==> src/rtl/cp0_irq_ctrl.sv <==
// -----------------------------------------------------------------------------
// cp0_irq_ctrl
//   Interrupt sequencer for the CP0 register file.
//
//   The block detects rising edges on the IRQ lines and latches them as pending
//   requests. It picks the lowest-index request that is unmasked. It then asks
//   the pipeline to drain to an instruction boundary. At that boundary it writes
//   EPC, CAUSE and STATUS and redirects the PC to the vectored handler. An ERET
//   restores the PC from EPC and clears STATUS.
//
// Ports
//   clk, rst_n          clock; synchronous active-low reset
//   irq, irq_mask       request lines (rising edge = request) and enables
//   safe, pc_next       pipeline is at a boundary; return address at that point
//   eret                ERET committed (1-cycle pulse)
//   hold_req            stop issuing and drain to a boundary
//   pc_redirect(_addr)  1-cycle PC load and flush, with its target
//   data_r_status/ehb/epc  CP0 read values (STATUS bit0 = in service)
//   en_w_epc, data_w_epc   EPC/CAUSE write strobe and EPC data
//   interrupter_no         winning IRQ index (CAUSE = 1 << interrupter_no)
//   en_w_status_set/reset  STATUS <= 1 / STATUS <= 0
//   pending                latched request bits
// -----------------------------------------------------------------------------
module cp0_irq_ctrl #(
  parameter int NUM_IRQ   = 8,
  parameter int VEC_SHIFT = 2
) (
  input  logic               clk,
  input  logic               rst_n,
  input  logic [NUM_IRQ-1:0] irq,
  input  logic [NUM_IRQ-1:0] irq_mask,
  input  logic               safe,
  input  logic [31:0]        pc_next,
  input  logic               eret,
  output logic               hold_req,
  output logic               pc_redirect,
  output logic [31:0]        pc_redirect_addr,
  input  logic [31:0]        data_r_status,
  input  logic [31:0]        data_r_ehb,
  input  logic [31:0]        data_r_epc,
  output logic               en_w_epc,
  output logic [31:0]        data_w_epc,
  output logic [2:0]         interrupter_no,
  output logic               en_w_status_set,
  output logic               en_w_status_reset,
  output logic [NUM_IRQ-1:0] pending
);

  typedef enum logic [2:0] {
    S_IDLE,
    S_WAIT_SAFE,
    S_ENTER,
    S_SERVICE,
    S_RETURN
  } state_e;

  state_e             state_q, state_d;
  logic [NUM_IRQ-1:0] irq_prev_q;
  logic [NUM_IRQ-1:0] pending_q, pending_d;
  logic [NUM_IRQ-1:0] pending_clr;
  logic [NUM_IRQ-1:0] eligible;
  logic [2:0]         irq_no_q, irq_no_d;
  logic [2:0]         winner;
  logic [31:0]        epc_q, epc_d;

  // Only STATUS bit0 matters here.
  logic unused_status;
  assign unused_status = ^data_r_status[31:1];

  assign eligible = pending_q & irq_mask;

  // The request being entered is retired in its ENTER cycle. A new edge on the
  // same line in that cycle wins over the clear, so no request is lost.
  assign pending_clr = (state_q == S_ENTER) ? (NUM_IRQ'(1) << irq_no_q) : '0;
  assign pending_d   = (pending_q & ~pending_clr) | (irq & ~irq_prev_q);

  // Fixed priority: the scan runs from the top down, so the lowest set index wins.
  always_comb begin
    winner = '0;
    for (int i = NUM_IRQ - 1; i >= 0; i--) begin
      if (eligible[i]) winner = 3'(i);
    end
  end

  // NOTE: every signal written here gets a default first. A path that leaves a
  // combinational output unassigned would infer a latch.
  always_comb begin
    state_d  = state_q;
    irq_no_d = irq_no_q;
    epc_d    = epc_q;
    unique case (state_q)
      S_IDLE: begin
        if (eret) begin
          state_d = S_RETURN;
        end else if ((|eligible) && !data_r_status[0]) begin
          irq_no_d = winner;
          state_d  = S_WAIT_SAFE;
        end
      end
      S_WAIT_SAFE: begin
        // An ERET abandons the entry. The request stays pending and is retried.
        if (eret) begin
          state_d = S_RETURN;
        end else if (safe) begin
          epc_d   = pc_next;
          state_d = S_ENTER;
        end
      end
      S_ENTER:   state_d = S_SERVICE;
      S_SERVICE: if (eret) state_d = S_RETURN;
      S_RETURN:  state_d = S_IDLE;
      default:   state_d = S_IDLE;
    endcase
  end

  // Strobes are decoded from the state alone. The data outputs come from registers.
  always_comb begin
    hold_req          = 1'b0;
    pc_redirect       = 1'b0;
    pc_redirect_addr  = '0;
    en_w_epc          = 1'b0;
    en_w_status_set   = 1'b0;
    en_w_status_reset = 1'b0;
    unique case (state_q)
      S_WAIT_SAFE: hold_req = 1'b1;
      S_ENTER: begin
        en_w_epc         = 1'b1;
        en_w_status_set  = 1'b1;
        pc_redirect      = 1'b1;
        pc_redirect_addr = data_r_ehb + (32'(irq_no_q) << VEC_SHIFT);
      end
      S_RETURN: begin
        en_w_status_reset = 1'b1;
        pc_redirect       = 1'b1;
        pc_redirect_addr  = data_r_epc;
      end
      default: ;
    endcase
  end

  assign data_w_epc     = epc_q;
  assign interrupter_no = irq_no_q;
  assign pending        = pending_q;

  // NOTE: reset is synchronous. It is sampled only at the clock edge, so it sits
  // inside the edge-triggered block and is kept out of the sensitivity list.
  always_ff @(posedge clk) begin
    if (!rst_n) begin
      state_q    <= S_IDLE;
      irq_prev_q <= '0;
      pending_q  <= '0;
      irq_no_q   <= '0;
      epc_q      <= '0;
    end else begin
      // NOTE: state registers use non-blocking assignments. That way every
      // register samples pre-edge values, whatever order the statements are in.
      state_q    <= state_d;
      irq_prev_q <= irq;
      pending_q  <= pending_d;
      irq_no_q   <= irq_no_d;
      epc_q      <= epc_d;
    end
  end

endmodule

==> config.mk <==
export PLATFORM = asap7
export DESIGN_NAME = cp0_irq_ctrl
export DESIGN_NICKNAME = d
export VERILOG_FILES = /design/src/rtl/cp0_irq_ctrl.sv
export SDC_FILE = /design/constraint.sdc
export NUM_CORES = 1
export LEC_CHECK = 0
export ABC_AREA = 1
export BUFFER_PORTS_ARGS = -buffer_cell BUFx2_ASAP7_75t_R
export CAP_MARGIN = 20
export CORE_ASPECT_RATIO = 0.7
export CORE_MARGIN = 1
export CORE_UTILIZATION = 29
export CORNER = BC
export DETAILED_ROUTE_END_ITERATION = 8
export HOLD_SLACK_MARGIN = 5.0
export PLACE_DENSITY = 0.59
export SLEW_MARGIN = 30
export SYNTH_ARGS = -nofsm -noshare
export SYNTH_HDL_FRONTEND = slang
export SYNTH_SLANG_ARGS = --single-unit
==> constraint.sdc <==
# times in ps, capacitances in fF
create_clock -name clk -period 246 [get_ports clk]
set_clock_uncertainty 15 [all_clocks]
set_input_delay 12.3 -clock clk [delete_from_list [all_inputs] [get_ports clk]]
set_output_delay 12.3 -clock clk [all_outputs]
set_load 1 [all_outputs]
==> flow_metrics.py, run 1 <==
metrics = {
    "layout": {
        "fin_util_pct": 45.11,
        "drive_gt1_share_pct": 54.77,
        "diodes": 0,
        "nets": 1029,
        "final_area_um2": 87.67,
        "fin_cells": 966,
        "area_growth_pct": 53.51,
    },
    "sta": {
        "grt_setup_unrepaired": "yes",
        "post-route-min-period_ps": 262.4,
        "report.final.setup_viol": 24,
        "max_slew_margin_pct": 60.27,
        "finalHoldViolations": 0,
        "fmax_mhz": 3811,
        "worst_pin_slew_ps": 127.1,
        "finalWorstSetupSlack_ps": -16.40,
        "fin_crit_sh_pct": 106.7,
        "slew_violations": 0,
    },
    "placed_design": {
        "place_area_um2": 73.60,
        "dpl.cell_count": 788,
        "port_buffers": 196,
        "hpwl_um": 1249,
        "gp_congestion": 0.5646,
    },
    "worst_setup_path": {
        "path_class": "reg2out",
        "crit_arrival_ps": 235,
        "required_ps": 219,
        "crit_path_end_kind": "output port",
        "crit_fanout": 6,
        "start_kind": "flip-flop",
    },
    "logic_synthesis": {
        "synth_nets": 663,
        "synth.avg_cell_area_um2": 0.1111,
        "ys_seq_elements": 54,
        "ys_types": 30,
        "netlist_area_um2": 57.11,
        "synth_cells": 514,
        "synth_warnings": 1,
        "ys_seq_area_share_pct": 27.57,
    },
    "clock_tree": {
        "cts_buffer_depth": 2,
        "cts-root-buf": "BUFx4",
        "cts_tree": "built",
        "htreeDepth": 2,
        "clk_latency_ps": 45,
        "clock-sinks": 54,
        "numCtsBuffers": 5,
        "clk_pin_slew_ps": 23,
    },
    "die": {
        "core_area_um2": 194.4,
        "rows": 43,
        "die_h_um": 13.74,
        "fp.dieW_um": 18.77,
        "dieArea_um2": 257.9,
        "start_util_pct": 29.38,
        "num_io_pins": 228,
    },
    "power": {
        "peakVddDrop_uv": 6007,
        "p_leak_uw": 0.05691,
        "power-per-cell-area_nw_per_um2": 12450,
    },
    "detailed_routing": {
        "postRouteAntennaNets": 0,
        "vias": 5771,
        "wl_per_cell_um": 1.749,
        "wirelength_m2_um": 677,
        "wl_m3_um": 683,
        "routed_wl_um": 1690,
        "viasPerCell": 5.974,
        "first_pass_iters": 4,
        "drtIter0Drc": 72,
        "m4_length_um": 246,
        "drc": 0,
    },
    "run_status": {
        "violations": "setup timing",
        "outcome": "complete, but fails checks",
    },
    "grt": {
        "grt_pass1_wl_um": 2622,
        "grt_overflow_total": 0,
        "grtUsageTotal_pct": 7.830,
        "grt_pass1_vias": 5573,
        "grt_max_degree": 52,
    },
    "hold_path": {
        "hp-class": "in2reg",
    },
    "flow_run": {
        "cap_violations": 0,
    },
}
[path summary, 6_finish.rpt]
path,start,endpoint,slack [ps],cells past startpoint
max,interrupter_no[1],pc_redirect_addr[21],-16,9
min,data_r_status[0],interrupter_no[2],7,6
min reg2reg,irq_prev_q[3],pending[3],19,1
max reg2reg,state_q[0],data_w_epc[22],28,7
[layout by cell type (no fill, tap or decap), types with 3 or more instances in the layout]
| master | n |
|---|---|
| AO22x1 | 3 |
| OR4x1 | 9 |
| OAI22x1 | 3 |
| INVx1 | 77 |
| NAND2x2 | 3 |
| XOR2x2 | 5 |
| DFFHQNx2 | 3 |
| OA211x2 | 32 |
| AND3x1 | 10 |
| OAI21x1 | 31 |
| BUFx2 | 336 |
| NOR2x2 | 3 |
| NAND2x1 | 115 |
| BUFx3 | 41 |
| NOR2x1 | 42 |
| AO21x1 | 17 |
| DFFHQNx1 | 51 |
| OA21x2 | 5 |
| BUFx6f | 3 |
| AND2x2 | 33 |
| NAND3x1 | 4 |
| AO32x1 | 14 |
| NOR3x1 | 7 |
| INVx2 | 4 |
| BUFx4 | 5 |
| AOI21x1 | 10 |
[cell families (layout without fill, tap and decap cells)]
family          count (synthesis)  in the layout  synth area share (%)
fa+ha+maj                       1              1                0.3574
compound gates                116            116                 23.03
simple gates                  231            231                 37.55
buf+inv                       105            471                 9.523
xor+xnor                        7              7                 1.966
flops                          54             54                 27.57
[through the flow]
step           hold slack (ps)  setup slack (ps)  total power, uW  TNS, ps
6_report                 6.574            -16.40             1091   -197.0
5_1_grt                  5.174            -25.95             1131   -474.5
4_1_cts                  5.122            -18.78             1094   -223.4
3_5_place_dp             13.25             10.16            832.3        0
3_3_place_gp             13.20             11.43            832.4        0
2_1_floorplan          0.03502             42.12            673.9        0
[registers in the layout, summed over array words and instances, names as in the netlist]
| signal | cells |
|---|---|
| pending | 8 |
| state_q | 3 |
| interrupter_no | 3 |
| irq_prev_q | 8 |
| data_w_epc | 32 |
[worst max-delay path: stages, from the launching register on]
cell      delay (ps)
DFFHQNx2          49
BUFx3             18
NOR2x1             9
NOR2x1             9
OAI21x1           15
BUFx6f            18
AND3x1            20
XNOR2x2           26
OAI21x1            9
BUFx3             15
[cells in the mapped netlist, drive strengths merged]
cell type | n | area (um^2)
BUF | 23 | 1.793
AOI211 | 1 | 0.1750
XOR2 | 5 | 0.8019
OAI21 | 31 | 3.616
AND3 | 11 | 0.9623
AND2 | 33 | 2.887
NOR2 | 45 | 4.112
OR2 | 1 | 0.08748
AO22 | 3 | 0.3937
OAI22 | 3 | 0.4374
NAND2 | 118 | 10.44
OR4 | 9 | 0.9185
AOI21 | 10 | 1.166
AO21 | 17 | 1.487
FA | 1 | 0.2041
OA21 | 5 | 0.5103
DFFHQN | 54 | 15.75
NAND3 | 4 | 0.6415
AND4 | 1 | 0.1021
AO32 | 14 | 1.633
OA211 | 32 | 3.732
INV | 82 | 3.645
XNOR2 | 2 | 0.3208
OR3 | 2 | 0.1750
NOR3 | 7 | 1.123
[report_power, final]
group	total [uW]	switching, uW	internal [uW]	leakage (uW)
clock	192	111	80.8	0.000707
sequential	389	20.4	368	0.00891
combinational	511	241	270	0.0473
[routing by layer]
layer | vias up | track usage [%]
M6 | 0 | 0
M7 | - | 0
M2 | 2896 | 18.14
M1 | 2393 | -
M4 | 92 | 4.273
M5 | 2 | 2.566
M3 | 388 | 13.71
[cell type report]
cell class	instances	area [um^2]
repair buffers	382	28.84
inverters	82	3.674
well taps	86	2.508
clock buffers	6	0.7436
multi-input cells	355	36.00
flip-flops and latches	54	15.79
fillers	1008	106.7
clock inverters	1	0.1166
[repair_timing]
item / in CTS / in global routing
resized for setup: 20 / 1
cloned: 1 / 0
endpoints found under the setup margin: 29 / 27
pin swaps: 13 / 2
endpoints found under the hold margin: 54 / 2
setup buffers: 16 / 1
hold buffers: 151 / 2
(Power assumes the default switching activity.)
==> inputs of run 2 (changes only) <==
==> constraint.sdc (replaced) <==
# times in ps, capacitances in fF
create_clock -name clk -period 300 [get_ports clk]
set_clock_uncertainty 15 [all_clocks]
set_input_delay 15 -clock clk [delete_from_list [all_inputs] [get_ports clk]]
set_output_delay 15 -clock clk [all_outputs]
set_load 1 [all_outputs]
==> run 2 against run 1 <==
  * The run now ends clean
  * Power down 21%
  * Largest cell class unchanged
  * Critical path type unchanged
  * Sequential power down 17%
  * Sequential share of layout area up 0.66 points
  * Clock-buffer cell count unchanged
==> flow_metrics.py, run 2 (synthesis results as in run 1) <==
metrics = {
    "power": {
        "p_seq_share_pct": 37.1,
        "pwr-share-clk_pct": 18.3,
        "power_frac_comb_pct": 44.6,
        "power-per-cell-area_nw_per_um2": 10240,
        "p_sw_uw": 299.4,
        "peakVddDrop_uv": 3810,
        "p_leak_uw": 0.05376,
        "switching_share_pct": 34.58,
        "p_int_uw": 566.5,
    },
    "sta": {
        "worst_pin_slew_ps": 122.6,
        "slew_violations": 0,
        "setup_tns_ps": 0,
        "post-route-min-period_ps": 284.4,
        "grt_setup_unrepaired": "no",
        "finalHoldViolations": 0,
        "fmax_mhz": 3516,
        "fin_crit_sh_pct": 94.80,
        "report.final.setup_viol": 0,
        "max_slew_margin_pct": 61.69,
    },
    "hold_path": {
        "hold_start": "rst_n",
        "hp-class": "in2reg",
    },
    "die": {
        "num_io_pins": 228,
        "fp.dieW_um": 18.77,
        "start_util_pct": 29.38,
        "rows": 43,
        "die_h_um": 13.74,
        "core_area_um2": 194.4,
        "dieArea_um2": 257.9,
    },
    "layout": {
        "multi_input_area_um2": 36.04,
        "drive_gt1_share_pct": 52.90,
        "final_area_um2": 84.58,
        "diodes": 0,
        "fin_cells": 931,
        "largest_register_ffs": 32,
        "nets": 994,
        "ff_latch_area_um2": 15.79,
        "final_common_cell": "BUFx2",
        "final_cell_mix": "BUFx2 (334), NAND2x1 (114), INVx1 (77), DFFHQNx1 (51), NOR2x1 (42)",
        "nFillCells": 1009,
        "area_growth_pct": 48.10,
    },
    "worst_setup_path": {
        "crit_fanout": 9,
        "crit_arrival_ps": 254,
        "cp-endpoint": "pc_redirect_addr[27]",
        "required_ps": 270,
        "crit_path_end_kind": "output port",
        "cp-startpoint": "interrupter_no[1]",
        "reg2reg_slack_ps": 65,
        "path_class": "reg2out",
        "worstRegToRegCells": 7,
        "worstReg2RegEnd": "data_w_epc[15]",
        "r2r-start": "state_q[0]",
        "start_kind": "flip-flop",
    },
    "detailed_routing": {
        "viasPerCell": 6.031,
        "vias": 5615,
        "drtIter0Drc": 54,
        "drc": 0,
        "postRouteAntennaNets": 0,
        "wl_per_cell_um": 1.773,
        "first_pass_iters": 3,
        "routed_wl_um": 1651,
    },
    "clock_tree": {
        "clock-sinks": 54,
        "htreeDepth": 2,
        "cts_tree": "built",
        "clk_pin_slew_ps": 22,
        "clk_latency_ps": 45,
        "numCtsBuffers": 5,
        "cts_buffer_depth": 2,
        "cts-root-buf": "BUFx4",
    },
    "placed_design": {
        "gp_congestion": 0.5582,
        "dpl.cell_count": 779,
        "hpwl_um": 1239,
        "port_buffers": 196,
        "place_area_um2": 72.81,
    },
    "grt": {
        "grt_pass1_vias": 5399,
        "grtUsageTotal_pct": 7.712,
        "grt_pass1_wl_um": 2590,
        "grt_max_degree": 52,
        "grt_overflow_total": 0,
    },
    "flow_run": {
        "cap_violations": 0,
    },
    "run_status": {
        "outcome": "complete, no violations",
    },
}
run 2: power groups by stage:
stage / logic, uW / registers, uW / clock network (uW)
5_1_grt: 406 / 323 / 168
3_3_place_gp: 339 / 333 / 0
6_report: 386 / 322 / 158
3_5_place_dp: 339 / 332 / 0
2_1_floorplan: 228 / 325 / 0
4_1_cts: 381 / 322 / 162
run 2: worst min path at each step:
stage                     to  slack (ps)  cells past startpoint
4_1_cts           state_q[1]           5                      3
6_report          state_q[1]           4                      3
2_1_floorplan  irq_prev_q[0]           3                      1
5_1_grt           state_q[1]           5                      3
3_3_place_gp   irq_prev_q[0]          16                      2
3_5_place_dp   irq_prev_q[0]          16                      2
run 2: per-stage QoR:
stage	hold WS (ps)	worst slack, ps	total power (uW)	util (%)
final	3.757	15.60	866.0	43.52
after global routing	5.353	0.2238	897.6	43.52
after CTS	5.216	3.952	864.8	43.09
after detailed placement	16.05	45.67	671.9	37.46
after global placement	15.92	47.46	672.2	37.46
after floorplan	2.735	93.42	552.6	-
run 2: layout make-up:
cell class | count | area share, %
Tap cell | 86 | 2.965
Clock inverter | 1 | 0.1379
Timing Repair Buffer | 347 | 30.41
Sequential cell | 54 | 18.67
Multi-Input combinational cell | 355 | 42.61
Clock buffer | 6 | 0.8792
Inverter | 82 | 4.327
run 2: critical path: stages, from the launching register on:
cell and delay, ps:
DFFHQNx2 55, INVx2 22, NOR2x1 13, NOR2x1 13, AOI21x1 21, NOR2x2 19, INVx1 12, NOR2x1 11
AND2x2 18, OAI21x1 8, BUFx2 14
run 2: what timing repair did:
item,4_1_cts,5_1_grt
endpoints found under the setup margin,6,10
pin swaps,0,2
resized for setup,1,4
hold buffers,138,0
setup buffers,0,7
hold endpoints to repair,54,0
run 2: routing by layer:
metal	routed length (um)	GRT usage, %	part of all wire, %	up-vias
M4	229	4.103	14	86
M2	686	18.37	42	2843
M5	74	2.502	4.5	2
M3	661	13.18	40	362
M6	0	0	0	0
M7	0	0	0	-
M1	-	-	-	2322
==> inputs of run 3 (changes only) <==
--- a/config.mk
+++ b/config.mk
@@ -14,7 +14,7 @@
 export CORNER = BC
 export DETAILED_ROUTE_END_ITERATION = 8
 export HOLD_SLACK_MARGIN = 5.0
-export PLACE_DENSITY = 0.59
+export SKIP_LAST_GASP = 1
 export SLEW_MARGIN = 30
 export SYNTH_ARGS = -nofsm -noshare
 export SYNTH_HDL_FRONTEND = slang
==> run 3 against run 2 <==
  * Design area grew 0.55%
  * Register-to-register slack gained 3 ps
  * Clock-buffer cell count grew 1
  * Sequential share of layout area shrank 0.10 points
  * Worst hold slack gained 4.1 ps
  * First-iteration DRC count grew 72%
==> flow_metrics.py, run 3 (synthesis results as in run 1) <==
metrics = {
    "run_status": {
        "outcome": "complete, no violations",
    },
    "placed_design": {
        "place_area_um2": 73.02,
        "dp_slack_ps": 44.62,
        "port_buffers": 196,
        "hpwl_um": 1325,
        "gp_congestion": 0.5641,
        "dpl.cell_count": 782,
    },
    "layout": {
        "final_common_cell": "BUFx2",
        "fin_cells": 933,
        "area_growth_pct": 48.91,
        "final_cell_mix": "BUFx2 (333), NAND2x1 (115), INVx1 (77), DFFHQNx1 (51), NOR2x1 (42)",
        "largest_register_ffs": 32,
        "final_area_um2": 85.05,
        "drive_gt1_share_pct": 52.89,
        "fin_util_pct": 43.76,
        "multi_input_area_um2": 35.98,
        "nets": 995,
        "ff_latch_area_um2": 15.79,
        "nFillCells": 1084,
        "diodes": 0,
    },
    "clock_tree": {
        "clk_pin_slew_ps": 24,
        "cts_buffer_depth": 2,
        "cts_tree": "built",
        "clock-sinks": 54,
        "htreeDepth": 2,
        "numCtsBuffers": 5,
        "cts-root-buf": "BUFx4",
        "clk_latency_ps": 45,
    },
    "detailed_routing": {
        "first_pass_iters": 4,
        "m4_length_um": 180,
        "wl_per_cell_um": 1.825,
        "drtIter0Drc": 93,
        "wirelength_m2_um": 678,
        "wl_m3_um": 706,
        "routed_wl_um": 1703,
        "vias": 5702,
        "postRouteAntennaNets": 0,
        "drc": 0,
        "viasPerCell": 6.111,
    },
    "grt": {
        "grt_pass1_wl_um": 2667,
        "grt_overflow_total": 0,
        "grtUsageTotal_pct": 7.993,
        "grt_max_degree": 52,
        "grt_pass1_vias": 5649,
    },
    "die": {
        "dieArea_um2": 257.9,
        "fp.dieW_um": 18.77,
        "rows": 43,
        "num_io_pins": 228,
        "start_util_pct": 29.38,
        "die_h_um": 13.74,
        "core_area_um2": 194.4,
    },
    "power": {
        "p_leak_uw": 0.05395,
        "power-per-cell-area_nw_per_um2": 11030,
        "peakVddDrop_uv": 3339,
    },
    "sta": {
        "fmax_mhz": 3497,
        "grt_setup_unrepaired": "no",
        "worst_pin_slew_ps": 141.3,
        "slew_violations": 0,
        "fin_crit_sh_pct": 95.32,
        "post-route-min-period_ps": 286.0,
        "report.final.setup_viol": 0,
        "setup_tns_ps": 0,
        "finalWorstSetupSlack_ps": 14.03,
        "max_slew_margin_pct": 55.84,
        "finalHoldViolations": 0,
    },
    "worst_setup_path": {
        "reg2reg_slack_ps": 68,
        "path_class": "reg2out",
        "crit_fanout": 7,
        "cp-endpoint": "pc_redirect_addr[24]",
        "cp-startpoint": "interrupter_no[2]",
        "worstRegToRegCells": 7,
        "crit_arrival_ps": 256,
        "start_kind": "flip-flop",
        "worstReg2RegEnd": "data_w_epc[10]",
        "r2r-start": "state_q[0]",
        "crit_path_end_kind": "output port",
        "required_ps": 270,
    },
    "flow_run": {
        "cap_violations": 0,
    },
    "hold_path": {
        "hp-class": "in2reg",
    },
}
## run 3: per-stage QoR
step	hold slack, ps	total power (uW)
2_1_floorplan	2.735	552.6
3_3_place_gp	15.78	677.9
3_5_place_dp	15.93	677.4
4_1_cts	5.123	936.3
5_1_grt	7.429	969.8
6_report	7.902	938.2
## run 3: area by class of cell
class	count	area share (%)
clock buffer	7	1.629
clock inverter	1	0.08572
inverter	82	4.303
multi-input combinational	355	42.31
sequential	54	18.57
tap	86	2.949
timing repair buffer	348	30.16
## run 3: what timing repair did
| action | in CTS | in global routing |
|---|---|---|
| gates resized for setup | 1 | 3 |
| setup endpoints to repair | 5 | 8 |
| setup buffers | 0 | 6 |
| gates cloned | 0 | 0 |
| hold endpoints to repair | 54 | 0 |
| pin swaps | 0 | 1 |
| hold buffers | 137 | 0 |
## run 3: layer usage
| metal | up-vias | share of wire [%] | global-route usage [%] |
|---|---|---|---|
| M3 | 331 | 41 | 14.20 |
| M6 | 0 | 0.35 | 0.2719 |
| M2 | 2885 | 40 | 17.95 |
| M7 | - | 0 | 0 |
| M1 | 2325 | - | - |
| M4 | 155 | 11 | 3.748 |
| M5 | 6 | 7.7 | 3.437 |
## run 3: power by group
part / total [uW] / leakage, uW / internal, uW / switching (uW)
clock: 227 / 0.00134 / 131 / 96.0
sequential: 322 / 0.00891 / 302 / 20.2
combinational: 389 / 0.0437 / 201 / 189
total: 938 / 0.0539 / 633 / 305
## run 3: worst min-delay path by stage
| stage | to | slack, ps | depth (start not counted) | start |
|---|---|---|---|---|
| global placement | irq_prev_q[4] | 16 | 2 | irq[4] |
| detailed placement | irq_prev_q[4] | 16 | 2 | irq[4] |
| finish | data_w_epc[1] | 8 | 5 | pc_next[1] |
| global route | data_w_epc[30] | 7 | 5 | pc_next[30] |
| CTS | interrupter_no[1] | 5 | 6 | irq_mask[1] |
| floorplan | irq_prev_q[0] | 3 | 1 | rst_n |
## run 3: worst max-delay path: stages (launching register included)
cell	delay, ps
DFFHQNx2	58
BUFx3	20
NAND2x1	13
NAND2x1	9
OAI21x1	21
BUFx3	20
NAND2x2	10
OR2x2	20
AND2x2	16
OAI21x1	8
BUFx2	14
